This design was run with modified .lib files in place of the original ASAP7 PDK's. Gate delays, capacitances and power were changed (see the excerpt below), so these are not the results of the original ASAP7. The PDK's .lef, .gds and wire RC files are unchanged.

File: src/rtl/phy_tx_par.sv
// phy_tx_par: multi-lane word serializer with post-reset IDLE link training
module phy_tx_par #(
   parameter int NUM_LANES = 2,
   parameter int WIDTH = 8,
   parameter logic [WIDTH-1:0] IDLE = WIDTH'(8'hBC),
   parameter int SYNC_WORDS = 4,
   parameter bit MSB_FIRST = 1'b1
) (
   input  logic                         clk_8f,
   input  logic                         reset,
   input  logic [NUM_LANES*WIDTH-1:0]   data_in,
   input  logic [NUM_LANES-1:0]         valid_in,
   output logic                         in_ready,
   output logic [NUM_LANES-1:0]         serial_out,
   output logic                         word_start,
   output logic                         link_up
);
   localparam int CW = $clog2(WIDTH);
   localparam int SW = $clog2(SYNC_WORDS + 1);
   localparam logic [CW-1:0] LAST = CW'(WIDTH - 1);
   localparam logic [SW-1:0] SYNC_LAST = SW'(SYNC_WORDS - 1);
   typedef enum logic {SYNC, ACTIVE} state_t;
   state_t r_state;
   logic [CW-1:0] r_cnt;
   logic [SW-1:0] r_sync_cnt;
   logic [NUM_LANES-1:0][WIDTH-1:0] r_shreg, w_next;
   logic w_load;
   assign w_load = r_cnt == LAST;
   // lanes without valid data, and every lane during training, carry IDLE
   always_comb begin
      w_next = '0;
      for (int l = 0; l < NUM_LANES; l++)
         w_next[l] = !w_load ? (MSB_FIRST ? r_shreg[l] << 1 : r_shreg[l] >> 1) :
                     (r_state == ACTIVE && valid_in[l]) ? data_in[l*WIDTH +: WIDTH] : IDLE;
   end
   always_ff @(posedge clk_8f) begin
      if (reset) begin
         r_state    <= SYNC;
         r_cnt      <= LAST;
         r_sync_cnt <= '0;
         r_shreg    <= '0;
      end else begin
         r_cnt   <= w_load ? '0 : r_cnt + 1'b1;
         r_shreg <= w_next;
         if (w_load && r_state == SYNC) begin
            r_sync_cnt <= r_sync_cnt + 1'b1;
            if (r_sync_cnt == SYNC_LAST) r_state <= ACTIVE;
         end
      end
   end
   for (genvar g = 0; g < NUM_LANES; g++) begin : g_lane
      assign serial_out[g] = MSB_FIRST ? r_shreg[g][WIDTH-1] : r_shreg[g][0];
   end
   assign in_ready   = r_state == ACTIVE && w_load;
   assign word_start = r_cnt == '0;
   assign link_up    = r_state == ACTIVE;
endmodule

File: config.mk
export PLATFORM = asap7
export DESIGN_NAME = phy_tx_par
export DESIGN_NICKNAME = d
export VERILOG_FILES = /design/src/rtl/phy_tx_par.sv
export SDC_FILE = /design/constraint.sdc
export NUM_CORES = 1
export LEC_CHECK = 0
export BUFFER_PORTS_ARGS = -buffer_cell BUFx4_ASAP7_75t_R
export CORE_MARGIN = 1
export CORE_UTILIZATION = 52
export CORNER = TC
export DETAILED_ROUTE_END_ITERATION = 6
export HOLD_SLACK_MARGIN = 2.0
export PLACE_DENSITY = 0.79
export REMOVE_ABC_BUFFERS = 1
export SLEW_MARGIN = 20
export SYNTH_ARGS = -nofsm -noshare
export SYNTH_HDL_FRONTEND = slang
export SYNTH_SLANG_ARGS = --single-unit
export TC_NLDM_LIB_FILES = /design/modified/asap7sc7p5t_AO_RVT_TT_nldm_211120.lib /design/modified/asap7sc7p5t_INVBUF_RVT_TT_nldm_220122.lib /design/modified/asap7sc7p5t_OA_RVT_TT_nldm_211120.lib /design/modified/asap7sc7p5t_SIMPLE_RVT_TT_nldm_211120.lib /design/modified/asap7sc7p5t_SEQ_RVT_TT_nldm_220123.lib
File: constraint.sdc
# times in ps, capacitances in fF
create_clock -name clk_8f -period 340 [get_ports clk_8f]
set_input_delay 17 -clock clk_8f [delete_from_list [all_inputs] [get_ports clk_8f]]
set_output_delay 17 -clock clk_8f [all_outputs]
set_load 2 [all_outputs]
File: asap7_excerpts/config.mk
# Some lines of asap7/config.mk
# The design's config.mk overrides what is set with ?=.
export DONT_USE_CELLS          = *x1p*_ASAP7* *xp*_ASAP7*
export DONT_USE_CELLS          += SDF* ICG*
export MIN_ROUTING_LAYER       ?= M2
export MIN_CLK_ROUTING_LAYER   ?= M4
export MAX_ROUTING_LAYER       ?= M7
File: asap7_excerpts/tech.lef
# Some lines of asap7/lef/asap7_tech_1x_201209.lef
LAYER M2
  TYPE ROUTING ;
  DIRECTION HORIZONTAL ;
  WIDTH 0.018 ;
  PITCH 0.045 0.036 ;
END M2
LAYER M3
  TYPE ROUTING ;
  DIRECTION VERTICAL ;
  PITCH 0.036 ;
  WIDTH 0.018 ;
END M3
LAYER M4
  TYPE ROUTING ;
  DIRECTION HORIZONTAL ;
  PITCH 0.048 ;
  WIDTH 0.024 ;
END M4
LAYER M5
  TYPE ROUTING ;
  DIRECTION VERTICAL ;
  PITCH 0.048 ;
  WIDTH 0.024 ;
END M5
LAYER M6
  TYPE ROUTING ;
  DIRECTION HORIZONTAL ;
  PITCH 0.064 ;
  WIDTH 0.032 ;
END M6
LAYER M7
  TYPE ROUTING ;
  DIRECTION VERTICAL ;
  PITCH 0.064 ;
  WIDTH 0.032 ;
  TYPE ROUTING ;
  DIRECTION VERTICAL ;
END M7
# Some lines of asap7/lef/asap7sc7p5t_28_R_1x_220121a.lef
SITE asap7sc7p5t
  CLASS CORE ;
  SIZE 0.054 BY 0.270 ;
END asap7sc7p5t
File: asap7_excerpts/setRC.tcl
# Some lines of asap7/setRC.tcl
# kohm/um and fF/um, for estimates until the routed wires are extracted.
set_layer_rc -layer M2 -resistance 4.62311E-02 -capacitance 1.84542E-01
set_layer_rc -layer M3 -resistance 3.63251E-02 -capacitance 1.53955E-01
set_layer_rc -layer M4 -resistance 2.03083E-02 -capacitance 1.89434E-01
set_layer_rc -layer M5 -resistance 1.93005E-02 -capacitance 1.71593E-01
set_layer_rc -layer M6 -resistance 1.18619E-02 -capacitance 1.76146E-01
set_layer_rc -layer M7 -resistance 1.25311E-02 -capacitance 1.47030E-01
set_wire_rc -signal -resistance 3.23151E-02 -capacitance 1.73323E-01
set_wire_rc -clock -resistance 5.13971E-02 -capacitance 1.44549E-01
File: asap7_excerpts/modified/cells.lib
/* Modified .lib (not the original ASAP7 values) */
/* Excerpt of the modified library that the flow read. Cells: for some kinds of gate, the type with
   the most instances after synthesis. Some cells of the worst setup path after synthesis are
   included. Delay tables are given for some arcs of that path, cut to the rows and columns near its
   slews and loads. Where several tables fit an arc's edges, the slowest sets its delay; tables that
   set no delay on this path are left out. Further tables are examples, with their first few index
   points only. Units and nominal conditions, the same in each file, are given once. Other cells,
   attributes and tables are omitted. */
/* /design/modified/asap7sc7p5t_AO_RVT_TT_nldm_211120.lib (modified) */
library (asap7sc7p5t_AO_RVT_TT_nldm_211120) {
  delay_model : table_lookup;
  capacitive_load_unit (1,ff);
  leakage_power_unit : "1pW";
  time_unit : "1ps";
  voltage_unit : "1V";
  nom_voltage : 0.7;
  lu_table_template (delay_template_7x7_x1) {
    variable_1 : input_net_transition;
    variable_2 : total_output_net_capacitance;
  }
  cell (AO32x1_ASAP7_75t_R) {
    area : 0.11664;
    leakage_power () {
      value : 159.39;
    }
    pin (Y) {
      direction : output;
      function : "(A1 * A2 * A3) + (B1 * B2)";
      timing () {
        related_pin : "A1";
        timing_sense : positive_unate;
        timing_type : combinational;
        cell_rise (delay_template_7x7_x1) {
          index_1 ("5, 10, 20");
          index_2 ("0.72, 1.44");
          values ( \
            "31.288, 36.4773", \
            "33.1166, 38.3817", \
            "37.4546, 42.7057" \
          );
        }
      }
    }
    pin (A1) {
      direction : input;
      capacitance : 0.627999;
    }
    pin (A2) {
      direction : input;
      capacitance : 0.52109;
    }
    pin (A3) {
      direction : input;
      capacitance : 0.581659;
    }
    pin (B1) {
      direction : input;
      capacitance : 0.553814;
    }
    pin (B2) {
      direction : input;
      capacitance : 0.501416;
    }
  }
}
/* /design/modified/asap7sc7p5t_INVBUF_RVT_TT_nldm_220122.lib (modified) */
library (asap7sc7p5t_INVBUF_RVT_TT_nldm_211120) {
  lu_table_template (delay_template_7x7_x1) {
    variable_1 : input_net_transition;
    variable_2 : total_output_net_capacitance;
  }
  cell (BUFx2_ASAP7_75t_R) {
    area : 0.0729;
    leakage_power () {
      value : 175.99;
    }
    pin (Y) {
      direction : output;
      function : "A";
    }
    pin (A) {
      direction : input;
      capacitance : 0.758676;
    }
  }
  cell (BUFx3_ASAP7_75t_R) {
    area : 0.08748;
    pin (Y) {
      direction : output;
      function : "A";
      timing () {
        related_pin : "A";
        timing_sense : positive_unate;
        timing_type : combinational;
        cell_fall (delay_template_7x7_x1) {
          index_1 ("20, 40");
          index_2 ("2.88, 5.76, 11.52, 23.04");
          values ( \
            "31.7497, 36.6444, 45.1637, 61.782", \
            "40.0305, 45.0874, 53.861, 70.3226" \
          );
        }
      }
    }
    pin (A) {
      direction : input;
      capacitance : 0.894018;
    }
  }
  cell (INVx1_ASAP7_75t_R) {
    area : 0.04374;
    leakage_power () {
      value : 128.92;
    }
    pin (Y) {
      direction : output;
      function : "!A";
      timing () {
        related_pin : "A";
        timing_sense : negative_unate;
        timing_type : combinational;
        cell_rise (delay_template_7x7_x1) {
          index_1 ("5, 10, 20");
          index_2 ("0.72, 1.44, 2.88");
          values ( \
            "6.35458, 9.05395, 14.3295", \
            "8.00341, 10.6866, 15.9279", \
            "10.6657, 14.0471, 19.4714" \
          );
        }
      }
    }
    pin (A) {
      direction : input;
      capacitance : 0.68812;
    }
  }
}
/* /design/modified/asap7sc7p5t_OA_RVT_TT_nldm_211120.lib (modified) */
library (asap7sc7p5t_OA_RVT_TT_nldm_211120) {
  lu_table_template (delay_template_7x7_x1) {
    variable_1 : input_net_transition;
    variable_2 : total_output_net_capacitance;
  }
  power_lut_template (power_template_7x7_x1) {
    variable_1 : input_transition_time;
    variable_2 : total_output_net_capacitance;
  }
  cell (OA211x2_ASAP7_75t_R) {
    area : 0.11664;
    leakage_power () {
      value : 205.98;
    }
    pin (Y) {
      direction : output;
      function : "(A1 * B * C) + (A2 * B * C)";
      timing () {
        related_pin : "B";
        timing_sense : positive_unate;
        timing_type : combinational;
        when : "(A1 * !A2 * C)";
        cell_rise (delay_template_7x7_x1) {
          index_1 ("5, 10, 20");
          index_2 ("1.44, 2.88");
          values ( \
            "43.2797, 49.9552", \
            "45.337, 52.0056", \
            "49.1878, 55.8532" \
          );
        }
      }
      internal_power () {
        related_pin : "C";
        when : "(!A1 * A2 * B)";
        rise_power (power_template_7x7_x1) {
          index_1 ("5, 10, 20");
          index_2 ("1.44, 2.88, 5.76");
          values ( \
            "0.195223, 0.201635, 0.209828", \
            "0.193178, 0.199735, 0.208491", \
            "0.191722, 0.197776, 0.206005" \
          );
        }
      }
    }
    pin (A1) {
      direction : input;
      capacitance : 0.502735;
    }
    pin (A2) {
      direction : input;
      capacitance : 0.532415;
    }
    pin (B) {
      direction : input;
      capacitance : 0.405626;
    }
    pin (C) {
      direction : input;
      capacitance : 0.416588;
    }
  }
}
/* /design/modified/asap7sc7p5t_SIMPLE_RVT_TT_nldm_211120.lib (modified) */
library (asap7sc7p5t_SIMPLE_RVT_TT_nldm_211120) {
  lu_table_template (delay_template_7x7_x1) {
    variable_1 : input_net_transition;
    variable_2 : total_output_net_capacitance;
  }
  power_lut_template (power_template_7x7_x1) {
    variable_1 : input_transition_time;
    variable_2 : total_output_net_capacitance;
  }
  cell (AND3x1_ASAP7_75t_R) {
    area : 0.08748;
    leakage_power () {
      value : 130.988;
    }
    pin (Y) {
      direction : output;
      function : "(A * B * C)";
      timing () {
        related_pin : "A";
        timing_sense : positive_unate;
        timing_type : combinational;
        cell_rise (delay_template_7x7_x1) {
          index_1 ("5, 10, 20");
          index_2 ("0.72, 1.44");
          values ( \
            "25.1887, 29.5384", \
            "26.6789, 31.083", \
            "29.9749, 34.2524" \
          );
        }
      }
    }
    pin (A) {
      direction : input;
      capacitance : 0.566165;
    }
    pin (B) {
      direction : input;
      capacitance : 0.530894;
    }
    pin (C) {
      direction : input;
      capacitance : 0.530198;
    }
  }
  cell (NAND2x1_ASAP7_75t_R) {
    area : 0.08748;
    leakage_power () {
      value : 153.276;
    }
    pin (Y) {
      direction : output;
      function : "(!A) + (!B)";
      timing () {
        related_pin : "B";
        timing_sense : negative_unate;
        timing_type : combinational;
        cell_rise (delay_template_7x7_x1) {
          index_1 ("10, 20, 40, 80");
          index_2 ("0.72, 1.44");
          values ( \
            "10.5685, 13.6953", \
            "13.8407, 17.4511", \
            "18.4869, 23.4128", \
            "25.1188, 31.9244" \
          );
        }
      }
      internal_power () {
        related_pin : "B";
        rise_power (power_template_7x7_x1) {
          index_1 ("5, 10, 20");
          index_2 ("0.72, 1.44, 2.88");
          values ( \
            "0.141543, 0.147174, 0.151734", \
            "0.135975, 0.140386, 0.145489", \
            "0.130466, 0.133823, 0.138907" \
          );
        }
      }
    }
    pin (A) {
      direction : input;
      capacitance : 1.19812;
    }
    pin (B) {
      direction : input;
      capacitance : 1.1983;
    }
  }
  cell (NOR2x1_ASAP7_75t_R) {
    area : 0.08748;
    leakage_power () {
      value : 220.749;
    }
    pin (Y) {
      direction : output;
      function : "(!A * !B)";
      timing () {
        related_pin : "A";
        timing_sense : negative_unate;
        timing_type : combinational;
        cell_rise (delay_template_7x7_x1) {
          index_1 ("5, 10");
          index_2 ("0.72, 1.44");
          values ( \
            "12.06, 15.7057", \
            "14.0138, 17.6883" \
          );
        }
      }
    }
    pin (A) {
      direction : input;
      capacitance : 0.991346;
    }
    pin (B) {
      direction : input;
      capacitance : 1.00701;
    }
  }
  cell (OR3x1_ASAP7_75t_R) {
    area : 0.08748;
    pin (Y) {
      direction : output;
      function : "(A) + (B) + (C)";
      timing () {
        related_pin : "B";
        timing_sense : positive_unate;
        timing_type : combinational;
        cell_fall (delay_template_7x7_x1) {
          index_1 ("40, 80");
          index_2 ("1.44, 2.88");
          values ( \
            "47.2834, 54.523", \
            "55.6687, 63.1627" \
          );
        }
      }
    }
    pin (A) {
      direction : input;
      capacitance : 0.816282;
    }
    pin (B) {
      direction : input;
      capacitance : 0.763226;
    }
    pin (C) {
      direction : input;
      capacitance : 0.76362;
    }
  }
  cell (OR3x2_ASAP7_75t_R) {
    area : 0.10206;
    leakage_power () {
      value : 287.985;
    }
    pin (Y) {
      direction : output;
      function : "(A) + (B) + (C)";
    }
    pin (A) {
      direction : input;
      capacitance : 0.816215;
    }
    pin (B) {
      direction : input;
      capacitance : 0.760535;
    }
    pin (C) {
      direction : input;
      capacitance : 0.801049;
    }
  }
  cell (XNOR2x2_ASAP7_75t_R) {
    area : 0.16038;
    leakage_power () {
      value : 477.805;
    }
    pin (Y) {
      direction : output;
      function : "(A * B) + (!A * !B)";
      timing () {
        related_pin : "A";
        timing_sense : positive_unate;
        timing_type : combinational;
        when : "B";
        cell_rise (delay_template_7x7_x1) {
          index_1 ("5, 10, 20");
          index_2 ("1.44, 2.88");
          values ( \
            "25.6957, 30.0322", \
            "27.0505, 31.3865", \
            "29.6885, 34.0101" \
          );
        }
      }
    }
    pin (A) {
      direction : input;
      capacitance : 0.924022;
    }
    pin (B) {
      direction : input;
      capacitance : 0.893331;
    }
  }
}
/* /design/modified/asap7sc7p5t_SEQ_RVT_TT_nldm_220123.lib (modified) */
library (asap7sc7p5t_SEQ_RVT_TT_nldm_220123) {
  lu_table_template (delay_template_7x7) {
    variable_1 : input_net_transition;
    variable_2 : total_output_net_capacitance;
  }
  power_lut_template (passive_power_template_7x1) {
    variable_1 : input_transition_time;
  }
  cell (DFFHQNx1_ASAP7_75t_R) {
    area : 0.2916;
    leakage_power () {
      value : 294.063;
    }
    pin (QN) {
      direction : output;
      function : "IQN";
      timing () {
        related_pin : "CLK";
        timing_sense : non_unate;
        timing_type : rising_edge;
        cell_fall (delay_template_7x7) {
          index_1 ("5, 10, 20");
          index_2 ("2.88, 5.76");
          values ( \
            "61.3027, 74.226", \
            "63.1104, 76.0342", \
            "66.5125, 79.4395" \
          );
        }
      }
    }
    pin (CLK) {
      direction : input;
      capacitance : 0.607662;
      internal_power () {
        when : "(!D * !QN)";
        fall_power (passive_power_template_7x1) {
          index_1 ("5, 10, 20");
          values ( \
            "0.579575, 0.576109, 0.570151" \
          );
        }
      }
    }
    pin (D) {
      direction : input;
      capacitance : 0.715292;
    }
    ff (IQN,IQNN) {
      clocked_on : "CLK";
      next_state : "!D";
    }
  }
}
The following results are with the modified .lib, not the original.
* Cells and area after synthesis, for the excerpt's cell types *
instances and area
  cell             count  total area (µm²)
  DFFHQNx1         23     6.707
  NAND2x1          11     0.962
  OA211x2          10     1.166
  AND3x1           7      0.612
  NOR2x1           7      0.612
  INVx1            7      0.306
  BUFx2            5      0.364
  AO32x1           4      0.467
  OR3x2            2      0.204
  OR3x1            2      0.175
  XNOR2x2          1      0.160
  BUFx3            1      0.087
  other types (9)  13     1.385
  total            93     13.209

* Cell delays on the worst setup path before layout *
Ideal clock, no wire load.

start of the path
  kind = register to register
  launch clock arrival = 0.0 ps

arc by arc
  cell      pins       transitions   slew at the input (ps)  fanout  load capacitance (fF)  arc delay (ps)
  DFFHQNx1  CLK to QN  rise to fall  0.0                     6       5.30                   70.4
  OR3x1     B to Y     fall to fall  52.2                    1       1.71                   51.2
  BUFx6f    A to Y     fall to fall  23.5                    10      10.03                  35.8
  BUFx3     A to Y     fall to fall  21.4                    10      8.65                   41.5
  NAND2x1   B to Y     fall to rise  31.3                    1       0.41                   14.6
  OA211x2   B to Y     rise to rise  14.8                    1       0.72                   43.8

at the end point
  arrival time = 257.3 ps
  required time = 317.7 ps
  setup slack = 60.4 ps

The following results are with the modified .lib, not the original.
==> flow_metrics.py <==
metrics = {
    "run_status": {
        "status": "complete, no violations",
    },
    "sta": {
        "finalSetupViolCount": 0,
        "rsz0062_at_grt": "false",
        "period_share": 0.921,
        "hold_viol": 0,
        "slew_violations": 0,
        "worst_pin_slew_ps": 119,
        "min_period_ps": 313,
        "max_freq_mhz": 3190,
        "fin_skew_ps": 6.90,
        "fin_hold_ws_ps": 7.33,
        "slew_headroom": 0.628,
        "tns_ps": 0,
    },
    "synth": {
        "synth_cell_types": 21,
        "ys_warn_count": 1,
        "ys.flop_type": "DFFHQNx1",
        "syn_area_sq_um": 13.2,
        "syn_avg_cell_area_sq_um": 0.142,
        "synthTopCellsByArea": "DFFHQNx1 51%, OA211x2 8.8%, NAND2x1 7.3%",
        "yosys.area.top_type_share": 0.508,
        "synth.most_common_cell": "DFFHQNx1",
        "synth_top_area_cell": "DFFHQNx1",
        "synth_seq_cells": 23,
        "syn_inst": 93,
        "synth_commonest_cells": "23 x DFFHQNx1, 11 x NAND2x1, 10 x OA211x2",
        "ys_seq_area_frac": 0.508,
        "synthArstFlopShare": 0,
    },
    "routing": {
        "drc": 0,
        "ant_nets": 0,
        "via_count": 1004,
        "viasPerCell": 5.70,
        "firstDrtPassIters": 2,
        "drt_iter0_markers": 20,
        "wire_per_inst_microns": 1.42,
        "routed_wl_microns": 250,
    },
    "cells_and_area": {
        "stdcell_count": 176,
        "fin_util": 0.765,
        "syn2layout_area_growth_pct": 39.9,
        "nets": 161,
        "diodes": 0,
        "drive_gt1_frac": 0.500,
        "fill_cells": 109,
    },
    "setup_path": {
        "crit_path_cell_trace": "BUFx3, NOR3x1, AND2x2, BUFx4",
        "worstSetupPathType": "flop to output pin",
        "endpoint": "in_ready",
        "start_kind": "flop",
        "end_kind": "output pin",
        "crit_arrival_ps": 296,
        "cp.required_ps": 323,
        "timing.rr.end": "r_shreg[4]",
        "cpPeakStageDelay_ps": 72,
        "crit_start": "r_cnt[0]",
        "reg2regPathDepth": 4,
        "cp_slowest_cell": "DFFHQNx1",
        "r2r-start": "r_cnt[1]",
        "timing.reg2reg.setup_slack_ps": 39,
        "worstPathMaxFanout": 7,
    },
    "die": {
        "core-area_sq_um": 24.1,
        "num_rows": 18,
        "die_area_sq_um": 49.6,
        "fp.dieW_microns": 7.04,
        "die_y_microns": 7.04,
        "ios": 25,
        "start_util": 0.547,
    },
    "job": {
        "maxCapViolations": 0,
    },
    "clocking": {
        "clockRootBuffer": "BUFx2",
        "cts.reportedPaths.clkPinSlew_ps": 62,
        "clk_latency_ps": 71,
        "cts-resized-gates": 0,
        "cts_made_buffers": 3,
        "cts_setup_buffers": 0,
        "cts_tree": "built",
        "cts.sinks": 23,
        "clock_path_buffers": 2,
        "htree_levels": 1,
        "postCtsHoldBufs": 22,
    },
    "power_and_ir_drop": {
        "ir_worst_vdd_mv": 6.34,
        "pwr_density_cell_nw_per_um2": 10300,
        "finalPower_uw": 190,
        "power_leakage_uw": 0.0221,
    },
    "global_routing": {
        "grt_max_degree": 22,
        "grt.overflow.total": 0,
        "grtUsageTotal": 0.0673,
        "grt_first_pass_wirelength_microns": 439,
        "grt_pass1_vias": 1016,
    },
    "placement": {
        "port_buffers": 24,
        "place_hpwl_microns": 170,
        "dp_cells": 149,
        "gp_congestion": 0.487,
    },
    "hold_path": {
        "min_path_type": "input port to flop",
    },
}
[state kept, by name, summed over array words and instances, names as in the netlist]
register / cells
r_cnt: 3
serial_out: 2
link_up: 1
r_shreg: 14
r_sync_cnt: 3
[worst max-delay path: cells and delay by family (launching register included)]
kind,cells,cell delay (ps)
AND/OR/NAND/NOR,2,79
buffers and inverters,2,74
flip-flops,1,72
[through the flow]
stage,area [sq um],worst slack (ps)
5_1_grt,18.5,15.5
3_3_place_gp,16.4,54.9
3_5_place_dp,16.4,49.7
4_1_cts,18.4,26.5
2_1_floorplan,12.6,13.0
6_report,18.5,26.9
[layout make-up]
| class | count | area (sq um) | share of cell area |
|---|---|---|---|
| sequential | 23 | 6.71 | 0.363 |
| multi-input combinational | 56 | 5.60 | 0.303 |
| timing repair buffer | 50 | 4.39 | 0.238 |
| tap | 36 | 1.05 | 0.0568 |
| clock buffer | 4 | 0.423 | 0.0229 |
| inverter | 7 | 0.306 | 0.0166 |
[where the power goes]
group,switching [uW],internal (uW)
clock network,29.5,23.9
logic,17.4,23.3
registers,5.44,90.2
total,52.4,137
[worst min-delay path by stage]
stage                     from         end  slack (ps)  cells past startpoint
finish              data_in[9]  r_shreg[9]           7                      3
global route        data_in[9]  r_shreg[9]           6                      3
CTS                 data_in[5]  r_shreg[5]           2                      2
global placement    data_in[8]  r_shreg[8]          55                      2
floorplan           data_in[0]  r_shreg[0]          22                      1
detailed placement  data_in[0]  r_shreg[0]          56                      2
[logic make-up after synthesis]
family	Yosys count	share of synthesized area
xor gates and xnor gates	1	0.0121
and+or+nand+nor	35	0.245
AOI/OAI and AO/OA	20	0.167
DFF	23	0.508
buffers and inverters	14	0.0684
[routing by layer]
metal  vias to the layer above  share of wire  routed length (microns)  track usage
M1                         416              -                        -            -
M3                          67           0.50                      124        0.146
M2                         507           0.35                       87        0.134
M6                           0              0                        0            0
M7                           -              0                        0            0
M4                          14           0.10                       25       0.0184
M5                           0          0.052                       13       0.0282
[cell usage in the layout (no fill, tap or decap), types with 2 or more instances in the layout]
cell and instances:
BUFx3 3, OR3x2 2, BUFx2 26, NOR2x1 7
AO21x1 4, NAND2x1 11, OA211x2 10, OR3x1 2
AND5x1 2, AND3x1 7, BUFx4 24, AO32x1 4
INVx1 7, DFFHQNx1 23
Note: power is estimated with default switching activity, not from simulation.
